==> config.mk <==
export PLATFORM = ihp-sg13g2
export DESIGN_NAME = vector_out_serializer
export DESIGN_NICKNAME = d
export VERILOG_FILES = /design/src/rtl/vec_out_pkg.sv /design/src/rtl/sync_fifo.sv /design/src/rtl/vector_out_serializer.sv
export SDC_FILE = /design/constraint.sdc
export NUM_CORES = 1
export LEC_CHECK = 0
export BUFFER_PORTS_ARGS = -buffer_cell sg13g2_buf_4
export CORE_ASPECT_RATIO = 1.25
export CORE_UTILIZATION = 35
export DETAILED_ROUTE_END_ITERATION = 12
export PLACE_DENSITY = 0.53
export SYNTH_ARGS = -nofsm -noshare
export SYNTH_HDL_FRONTEND = slang
export SYNTH_SLANG_ARGS = --single-unit
==> constraint.sdc <==
create_clock -name clock -period 4.3 [get_ports clock]
set_clock_uncertainty 0.15 [all_clocks]
set_input_delay 0.86 -clock clock [delete_from_list [all_inputs] [get_ports clock]]
set_output_delay 0.86 -clock clock [all_outputs]
set_load 0.005 [all_outputs]
==> src/rtl/vec_out_pkg.sv <==
// Shared definitions for the vector output serializer.
// - DEFAULT_DATA_WIDTH / DEFAULT_VECTOR_SIZE / DEFAULT_DEPTH: parameter defaults
// - lane_t : one lane of a vector result
// - vec_t  : a full vector, lane 0 in the least significant bits
// - state_t: serializer FSM states
package vec_out_pkg;

  localparam int DEFAULT_DATA_WIDTH  = 16;
  localparam int DEFAULT_VECTOR_SIZE = 6;
  localparam int DEFAULT_DEPTH       = 4;

  typedef logic [DEFAULT_DATA_WIDTH-1:0] lane_t;
  typedef lane_t [DEFAULT_VECTOR_SIZE-1:0] vec_t;

  typedef enum logic {
    IDLE = 1'b0,
    SEND = 1'b1
  } state_t;

endpackage

==> src/rtl/sync_fifo.sv <==
// Synchronous FIFO holding whole vectors for the serializer.
// Ports:
//   clock, reset      - single clock, synchronous active-high reset
//   push, pop         - already-qualified write / free-head strobes
//   wrData            - entry written on push
//   rdData            - head entry, visible without a read strobe
//   full, empty, count- occupancy status (count is registered)
// The caller must not pop when empty nor push when full unless it also pops.
module sync_fifo #(
  parameter int WIDTH = 8,
  parameter int DEPTH = 4
) (
  input  logic                   clock,
  input  logic                   reset,
  input  logic                   push,
  input  logic                   pop,
  input  logic [WIDTH-1:0]       wrData,
  output logic [WIDTH-1:0]       rdData,
  output logic                   full,
  output logic                   empty,
  output logic [$clog2(DEPTH):0] count
);

  localparam int PTR_W = $clog2(DEPTH);
  localparam int CNT_W = PTR_W + 1;

  logic [WIDTH-1:0] mem [DEPTH];
  logic [PTR_W-1:0] wrPtrReg;
  logic [PTR_W-1:0] rdPtrReg;
  logic [CNT_W-1:0] countReg;

  // Storage is deliberately not reset; the pointers alone define validity.
  // When full, push+pop rewrites the slot being freed, which is safe because
  // the head moves on at the same edge.
  always_ff @(posedge clock) begin
    if (push) begin
      mem[wrPtrReg] <= wrData;
    end
  end

  // DEPTH is a power of two, so the pointers wrap naturally.
  always_ff @(posedge clock) begin
    if (reset) begin
      wrPtrReg <= '0;
      rdPtrReg <= '0;
      countReg <= '0;
    end else begin
      if (push) wrPtrReg <= wrPtrReg + 1'b1;
      if (pop)  rdPtrReg <= rdPtrReg + 1'b1;
      case ({push, pop})
        2'b10:   countReg <= countReg + 1'b1;
        2'b01:   countReg <= countReg - 1'b1;
        default: countReg <= countReg;
      endcase
    end
  end

  // Head is read asynchronously: the downstream lane mux must see the new
  // head in the very cycle after a pop to stream without a bubble.
  assign rdData = mem[rdPtrReg];
  assign count  = countReg;
  assign full   = (countReg == CNT_W'(DEPTH));
  assign empty  = (countReg == '0);

endmodule

==> src/rtl/vector_out_serializer.sv <==
// Captures wide CPU writeback vectors into a FIFO and streams them out one
// lane per cycle with a valid/ready handshake.
// Ports:
//   clock, reset          - single clock, synchronous active-high reset
//   out, outFlag          - vector to capture and its capture strobe
//   laneData, laneValid   - current lane of the head vector (0 when not valid)
//   laneReady             - consumer accepts laneData this cycle
//   laneIndex, lastLane   - lane position, lastLane marks the final lane
//   count, full, empty    - FIFO occupancy including the vector being streamed
//   overflow              - sticky: a strobe arrived while full and not popping
// Assumes VECTOR_SIZE >= 2 and DEPTH a power of two >= 2.
module vector_out_serializer
  import vec_out_pkg::*;
#(
  parameter int DATA_WIDTH  = DEFAULT_DATA_WIDTH,
  parameter int VECTOR_SIZE = DEFAULT_VECTOR_SIZE,
  parameter int DEPTH       = DEFAULT_DEPTH
) (
  input  logic                            clock,
  input  logic                            reset,
  input  logic [DATA_WIDTH*VECTOR_SIZE-1:0] out,
  input  logic                            outFlag,
  output logic [DATA_WIDTH-1:0]           laneData,
  output logic                            laneValid,
  input  logic                            laneReady,
  output logic [$clog2(VECTOR_SIZE)-1:0]  laneIndex,
  output logic                            lastLane,
  output logic [$clog2(DEPTH):0]          count,
  output logic                            full,
  output logic                            empty,
  output logic                            overflow
);

  localparam int IDX_W = $clog2(VECTOR_SIZE);
  localparam int CNT_W = $clog2(DEPTH) + 1;
  localparam int VEC_W = DATA_WIDTH * VECTOR_SIZE;
  localparam logic [IDX_W-1:0] LAST_IDX = IDX_W'(VECTOR_SIZE - 1);

  state_t           stateReg;
  state_t           stateNext;
  logic [IDX_W-1:0] laneIndexReg;
  logic             overflowReg;
  logic             push;
  logic             pop;
  logic             transfer;
  logic [VEC_W-1:0] headVec;

  // Lane table padded to a power of two so every laneIndex value selects a
  // defined entry; the pad lanes are never reached in operation.
  logic [DATA_WIDTH-1:0] lanes [2**IDX_W];

  sync_fifo #(
    .WIDTH (VEC_W),
    .DEPTH (DEPTH)
  ) uFifo (
    .clock  (clock),
    .reset  (reset),
    .push   (push),
    .pop    (pop),
    .wrData (out),
    .rdData (headVec),
    .full   (full),
    .empty  (empty),
    .count  (count)
  );

  for (genvar gi = 0; gi < 2**IDX_W; gi++) begin : gLane
    if (gi < VECTOR_SIZE) begin : gReal
      assign lanes[gi] = headVec[gi*DATA_WIDTH +: DATA_WIDTH];
    end else begin : gPad
      assign lanes[gi] = '0;
    end
  end

  // Outputs derive only from registers, keeping outFlag/laneReady off the
  // laneValid/laneData paths.
  assign laneValid = (stateReg == SEND);
  assign laneIndex = laneIndexReg;
  assign lastLane  = laneValid && (laneIndexReg == LAST_IDX);
  assign laneData  = laneValid ? lanes[laneIndexReg] : '0;
  assign overflow  = overflowReg;

  assign transfer = laneValid && laneReady;
  assign pop      = transfer && lastLane;
  // A strobe while full is still taken if the head is freed this same edge.
  assign push     = outFlag && (!full || pop);

  always_comb begin
    stateNext = stateReg;
    case (stateReg)
      IDLE: if (push) stateNext = SEND;
      SEND: if (pop && !push && count == CNT_W'(1)) stateNext = IDLE;
      default: stateNext = IDLE;
    endcase
  end

  always_ff @(posedge clock) begin
    if (reset) begin
      stateReg     <= IDLE;
      laneIndexReg <= '0;
      overflowReg  <= 1'b0;
    end else begin
      stateReg <= stateNext;
      if (transfer) begin
        laneIndexReg <= lastLane ? '0 : laneIndexReg + 1'b1;
      end
      if (outFlag && !push) begin
        overflowReg <= 1'b1;
      end
    end
  end

endmodule

==> impl_metrics.yaml, run 1 <==
status:
  status: "complete, no violations"
global_routing:
  grt_pass1_wl_mm: 97.2
  gr-total-overflow: 0
  grt_use_total: 0.0714
  grt_max_degree: 9
  antenna_found_initial: 0
  grt_pass1_vias: 12500
worst_setup_path:
  r2r_slack_ps: 1840
  end_kind: "output port"
  critical-path-max-stage-delay_ps: 290
  worst_ep_required_time_ps: 3290
  crit_chain: "buf_1 > buf_1 > buf_1 > buf_1 > mux4_1 > mux2_1 > nand2b_1 > nand3_1 > buf_4"
  criticalPathCategory: "reg2out"
  timing.critical_path.mode_cell: "buf_1"
  reg2reg_to: "uFifo.mem[2][1]$_DFFE_PP_"
  path_depth: 9
  crit_end: "laneData[9]"
  critPathBufInv: 5
  crit_fanout: 8
  path_delay_family: "buffers and inverters"
  startpoint: "laneIndex[1]$_SDFFE_PP0P_"
  cpMaxStageDelayCell: "buf_1"
  critical_path_arrival_ps: 2280
  r2r.worst_path.cells: 9
  r2r_start: "laneValid$_SDFF_PP0_"
  cp-start-kind: "flip-flop"
die:
  tapCellCount: 0
  initial_utilization: 0.355
  die_y_microns: 383
  die_area_sq_um: 120000
  io_pins: 127
  rows: 91
  core_area_sq_um: 95400
  fp.dieW_microns: 313
placement:
  dp_slack_ps: 1270
  place.gp.congestion: 0.499
  portBuffers: 126
  hpwl_mm: 51.0
final_layout:
  diodes: 0
  drive_gt1_frac: 0.104
  areaGrowthSynthToFinish_pct: 21.1
  fin_nets: 2065
  nFillCells: 5512
  layout_commonest_cell: "mux2_1"
  final_cell_mix: "424 x mux2_1, 398 x dfrbpq_1, 398 x tiehi"
timing:
  period_share: 0.764
  slew_headroom: 0.836
  fmax_mhz: 304
  fin_hold_ws_ps: 143
  rsz0062_at_grt: "no"
  setup_slack_ps: 1010
  finalHoldViolations: 0
  fin_setup_tns_ps: 0
  fin_crit_ps: 3290
  worst_pin_slew_ps: 411
  drv_fanout: 0
  final-max-slew-violation-count: 0
  finalSetupViolCount: 0
worst_hold_path:
  hold_class: "reg2reg"
drt:
  vias: 11200
  routed_wl_mm: 66.3
  route.detailed.drc: 0
  ant_nets: 0
  first_pass_iters: 4
  drtIter0Drc: 376
  wl_per_cell_microns: 33.6
  via_per_inst: 5.69
clock_tree:
  clock_latency_ps: 290
  numCtsBuffers: 59
  cts_resized: 0
  clockBufferDepth: 3
  cts_setup_buffers: 0
  clk_pin_slew_worst_paths_ps: 30
  cts_tree: "built"
  htreeDepth: 3
  hold_buffers: 0
  cts-root-buf: "buf_16"
  clock_sinks: 398
synthesis:
  synth_seq_cells: 398
  syn_area_sq_um: 33800
  synth_cell_types: 29
  synth_ff_type: "dfrbpq_1"
  synth_seq_area_share: 0.576
  avgSynthCellArea_sq_um: 25.0
  synthCells: 1354
  synth_warnings: 1
power_and_ir_drop:
  cellLeakagePower_nw: 3680
  powerDensity_nw_per_um2: 284
  ir_worst_vdd_uv: 4680
flow_run:
  max-cap-violations: 0
==> kinds of logic after synthesis <==
group	synth area share
compound gates	0.0374
flops	0.576
simple gates	0.0620
buf+inv	0.0453
other cells	0.000214
xor+xnor	0.00300
mux	0.276
==> tightest hold or removal path, stage by stage (launching register included) <==
cell and delay, ps:
dfrbpq_1 180, a21oi_1 50, nor2_1 30
==> final cells by class <==
class	count	area, sq um	area share
clock buffer	65	2950	0.0719
clock inverter	1	7.26	0.000177
inverter	4	21.8	0.000531
multi-input combinational	843	12800	0.312
sequential	398	19500	0.476
tie	398	2890	0.0705
timing repair buffer	261	2820	0.0688
==> synth_stat cells, types with 2 or more instances <==
master,n,area (sq um)
inv_1,4,21.8
mux2_1,424,7690
nor2_2,2,21.8
nor3_1,14,127
dfrbpq_1,398,19500
buf_2,15,136
a21oi_1,15,136
nor2_1,38,276
nand3_1,38,345
nand2b_1,88,798
xnor2_1,3,43.5
nand2_1,27,196
and2_1,5,45.4
nand3b_1,2,25.4
nor3_2,3,49.0
buf_8,21,495
o21ai_1,76,689
xor2_1,4,58.1
mux4_1,43,1640
buf_16,5,227
a221oi_1,5,72.6
nand4_1,5,54.4
nor2b_1,15,136
buf_4,23,334
a22oi_1,34,369
buf_1,44,319
==> routing by layer <==
metal,track usage,wire length (microns)
Metal5,0,7
Metal4,0,629
Metal3,0.123,31200
Metal2,0.166,34500
==> worst min path at each step <==
stage	start	to	slack, ps	cells after the start
2_1_floorplan	overflow$_SDFFE_PP0P_	overflow$_SDFFE_PP0P_	120	2
3_3_place_gp	overflow$_SDFFE_PP0P_	overflow$_SDFFE_PP0P_	130	2
3_5_place_dp	overflow$_SDFFE_PP0P_	overflow$_SDFFE_PP0P_	140	2
4_1_cts	overflow$_SDFFE_PP0P_	overflow$_SDFFE_PP0P_	140	2
5_1_grt	overflow$_SDFFE_PP0P_	overflow$_SDFFE_PP0P_	160	2
6_report	overflow$_SDFFE_PP0P_	overflow$_SDFFE_PP0P_	140	2
==> state kept, by name (all words and copies together), names as in the netlist, named ones only <==
name            flops
uFifo.mem         384
laneIndex           3
uFifo.count         3
uFifo.rdPtrReg      2
uFifo.wrPtrReg      2
laneValid           1
overflow            1
==> power by group <==
part	total (mW)	internal [mW]	switching (mW)
Combinational	1.35	0.928	0.421
Clock	3.32	2.20	1.12
Sequential	6.99	6.59	0.397
==> through the flow <==
| stage | std cells | util | total power [mW] | area, sq um |
|---|---|---|---|---|
| final | 1970 | 0.429 | 11.7 | 41000 |
| after global routing | 1970 | 0.429 | 12.1 | 41000 |
| after CTS | 1970 | 0.429 | 11.7 | 41000 |
| after detailed placement | 1904 | 0.398 | 8.39 | 38000 |
| after global placement | 1904 | 0.398 | 8.34 | 38000 |
| after floorplan | 1751 | - | 7.99 | 36700 |
Note: power is estimated with default switching activity, not from simulation.
==> inputs of run 2 (changes only) <==
Settings changed: ABC_AREA from default to 1, PLACE_DENSITY 0.53 to 0.55.
Clock period 4.3 ns to 2.8 ns, I/O delays scaled along.
==> run 2 against run 1 <==
Against the previous run: flip-flop and latch count did not move; via count is 55% higher; setup slack lost 830 ps; sequential power rose by 44%; critical path type unchanged; largest power group unchanged.
==> impl_metrics.yaml, run 2 <==
worst_setup_path:
  critPathBufInv: 4
  r2r_start: "laneIndex[0]$_SDFFE_PP0P_"
  cp-start-kind: "flip-flop"
  cpMaxStageDelayCell: "dfrbpq_1"
  worst_ep_required_time_ps: 2090
  path_delay_family: "simple AND/OR/NAND/NOR gates"
  end_kind: "output port"
  critical-path-max-stage-delay_ps: 230
  crit_chain: "buf_2 > buf_2 > buf_2 > nand2_1 > nand3_1 > nand2_1 > nand2_1 > nand2_1 > nor2_2 > nor2b_1 > nor2b_1 > nor2b_1 > buf_4"
  timing.critical_path.mode_cell: "nand2_1"
  critical_path_arrival_ps: 1910
  criticalPathCategory: "reg2out"
  crit_fanout: 8
power_and_ir_drop:
  intPower_mw: 13.9
  power.total_mw: 17.3
  p_clk_frac: 0.297
  switching_share: 0.198
  cellLeakagePower_nw: 4270
  power_frac_seq: 0.583
  pwr-share-comb: 0.121
  powerDensity_nw_per_um2: 381
  switchingPower_mw: 3.42
  ir_worst_vdd_uv: 28600
clock_tree:
  cts_tree: "built"
  clock_latency_ps: 290
  htreeDepth: 3
  clk_pin_slew_worst_paths_ps: 30
  clock_sinks: 398
  numCtsBuffers: 59
  clockBufferDepth: 3
  cts-root-buf: "buf_16"
die:
  tapCellCount: 0
  die_area_sq_um: 135000
  fp.dieW_microns: 333
  io_pins: 127
  rows: 98
  core_area_sq_um: 110000
  initial_utilization: 0.352
  die_y_microns: 407
timing:
  drv_fanout: 0
  worst_pin_slew_ps: 623
  finalSetupViolCount: 0
  fin_crit_ps: 2620
  period_share: 0.935
  finalHoldViolations: 0
  fmax_mhz: 382
  setup_slack_ps: 181
  slew_headroom: 0.751
  final-max-slew-violation-count: 0
  rsz0062_at_grt: "yes"
final_layout:
  areaGrowthSynthToFinish_pct: 17.2
  final_area_sq_um: 45400
  post-route-util: 0.413
  nFillCells: 6943
  multi_input_area_sq_um: 14500
  diodes: 0
  largest-register: "uFifo.mem"
  fin_nets: 3320
  largest_register_ffs: 384
  final_cell_mix: "567 x nand2_1, 405 x o21ai_1, 398 x dfrbpq_1, 398 x tiehi, 286 x inv_1"
  drive_gt1_frac: 0.135
  register_area_sq_um: 19500
  layout_commonest_cell: "nand2_1"
global_routing:
  gr-total-overflow: 0
  grt_pass1_wl_mm: 126
  antenna_found_initial: 0
  grt_pass1_vias: 17800
  grt_use_total: 0.0797
  grt_max_degree: 9
synthesis:
  yosys.area.top_type_share: 0.503
  synth_largest_area_cell: "dfrbpq_1"
  synth_warnings: 1
  syn_area_sq_um: 38800
  synthCells: 2538
  synth_ff_type: "dfrbpq_1"
  yosysMostFrequentCell: "nand2_1"
  synth_cell_types: 23
  avgSynthCellArea_sq_um: 15.3
  synth_seq_area_share: 0.503
  synth_seq_cells: 398
  synth_area_leaders: "dfrbpq_1 50%, nand2_1 11%, o21ai_1 9.5%"
  netlist_top_cells_count: "569 x nand2_1, 405 x o21ai_1, 398 x dfrbpq_1"
placement:
  place_area_sq_um: 42400
  place.gp.congestion: 0.511
  portBuffers: 126
  dp_slack_ps: 189
  hpwl_mm: 66.6
worst_hold_path:
  min-delay-start: "uFifo.mem[3][77]$_DFFE_PP_"
  hold_class: "reg2reg"
drt:
  first_pass_iters: 5
  routed_wl_mm: 82.3
  vias: 17300
  route.detailed.drc: 0
  via_per_inst: 5.38
  wl_per_cell_microns: 25.5
  ant_nets: 0
  drtIter0Drc: 802
status:
  status: "complete, no violations"
flow_run:
  max-cap-violations: 0
[run 2: changes by cell type after synthesis, sizes merged, moves of 51 or more]
cell / delta
o21ai: +329
nand2b: +56
nand3: +128
nand2: +709
nor2b: +51
mux2: -424
buf: +66
inv: +284
[run 2: metrics by stage]
stage          std cells  TNS [ps]  hold slack (ps)
6_report            3225         0              135
5_1_grt             3225     -19.1              146
4_1_cts             3225         0              138
3_5_place_dp        3159         0              130
3_3_place_gp        3159         0              125
2_1_floorplan       2935         0              115
[run 2: cell families (layout without fill, tap and decap cells)]
kind of cell	count (synthesis)	in the layout	share of synthesized area
xor+xnor	2	2	0.000749
flops	398	398	0.503
simple gates	1227	1227	0.267
other cells	1	398	0.000187
buf+inv	462	752	0.124
compound gates	448	448	0.105
[run 2: worst paths after layout]
path	to	slack (ps)	depth (start not counted)
max reg2reg	uFifo.mem[2][11]$_DFFE_PP_	550	11
min reg2reg	uFifo.mem[3][77]$_DFFE_PP_	130	2
max	laneData[3]	180	13
min	uFifo.mem[3][77]$_DFFE_PP_	130	2
[run 2: power groups by stage]
stage | clock network (mW) | registers [mW] | logic, mW
2_1_floorplan | 0 | 9.97 | 1.60
3_3_place_gp | 0 | 10.1 | 2.05
3_5_place_dp | 0 | 10.2 | 2.09
4_1_cts | 5.19 | 10.1 | 2.10
5_1_grt | 5.39 | 10.2 | 2.40
6_report | 5.14 | 10.1 | 2.09
[run 2: what timing repair did]
item,in CTS,in global routing
gates resized for setup,5,17
setup endpoints to repair,3,15
setup buffers,0,0
hold buffers,0,0
[run 2: worst register-to-register path: stages (launching register included)]
cell and delay [ps]:
dfrbpq_1 210, buf_2 170, nand2_2 90, nor2_2 150, nand2_2 120, nand2_2 60
nand2_2 80, nor2_2 70, nand2_1 500, buf_4 250, buf_1 160, o21ai_1 120
[run 2: final cells by class]
| type | instances | share of cell area |
|---|---|---|
| Clock buffer | 65 | 0.0649 |
| Sequential cell | 398 | 0.429 |
| Multi-Input combinational cell | 1677 | 0.318 |
| Inverter | 288 | 0.0347 |
| Clock inverter | 1 | 0.000160 |
| Tie cell | 398 | 0.0636 |
| Timing Repair Buffer | 398 | 0.0892 |
[run 2: routing by layer]
| metal | track usage | wire [microns] | up-vias |
|---|---|---|---|
| Metal4 | 0.00173 | 2130 | 0 |
| Metal3 | 0.124 | 35900 | 261 |
| Metal1 | - | - | 9245 |
| Metal2 | 0.201 | 44300 | 7834 |
| Metal5 | 0 | 0 | - |
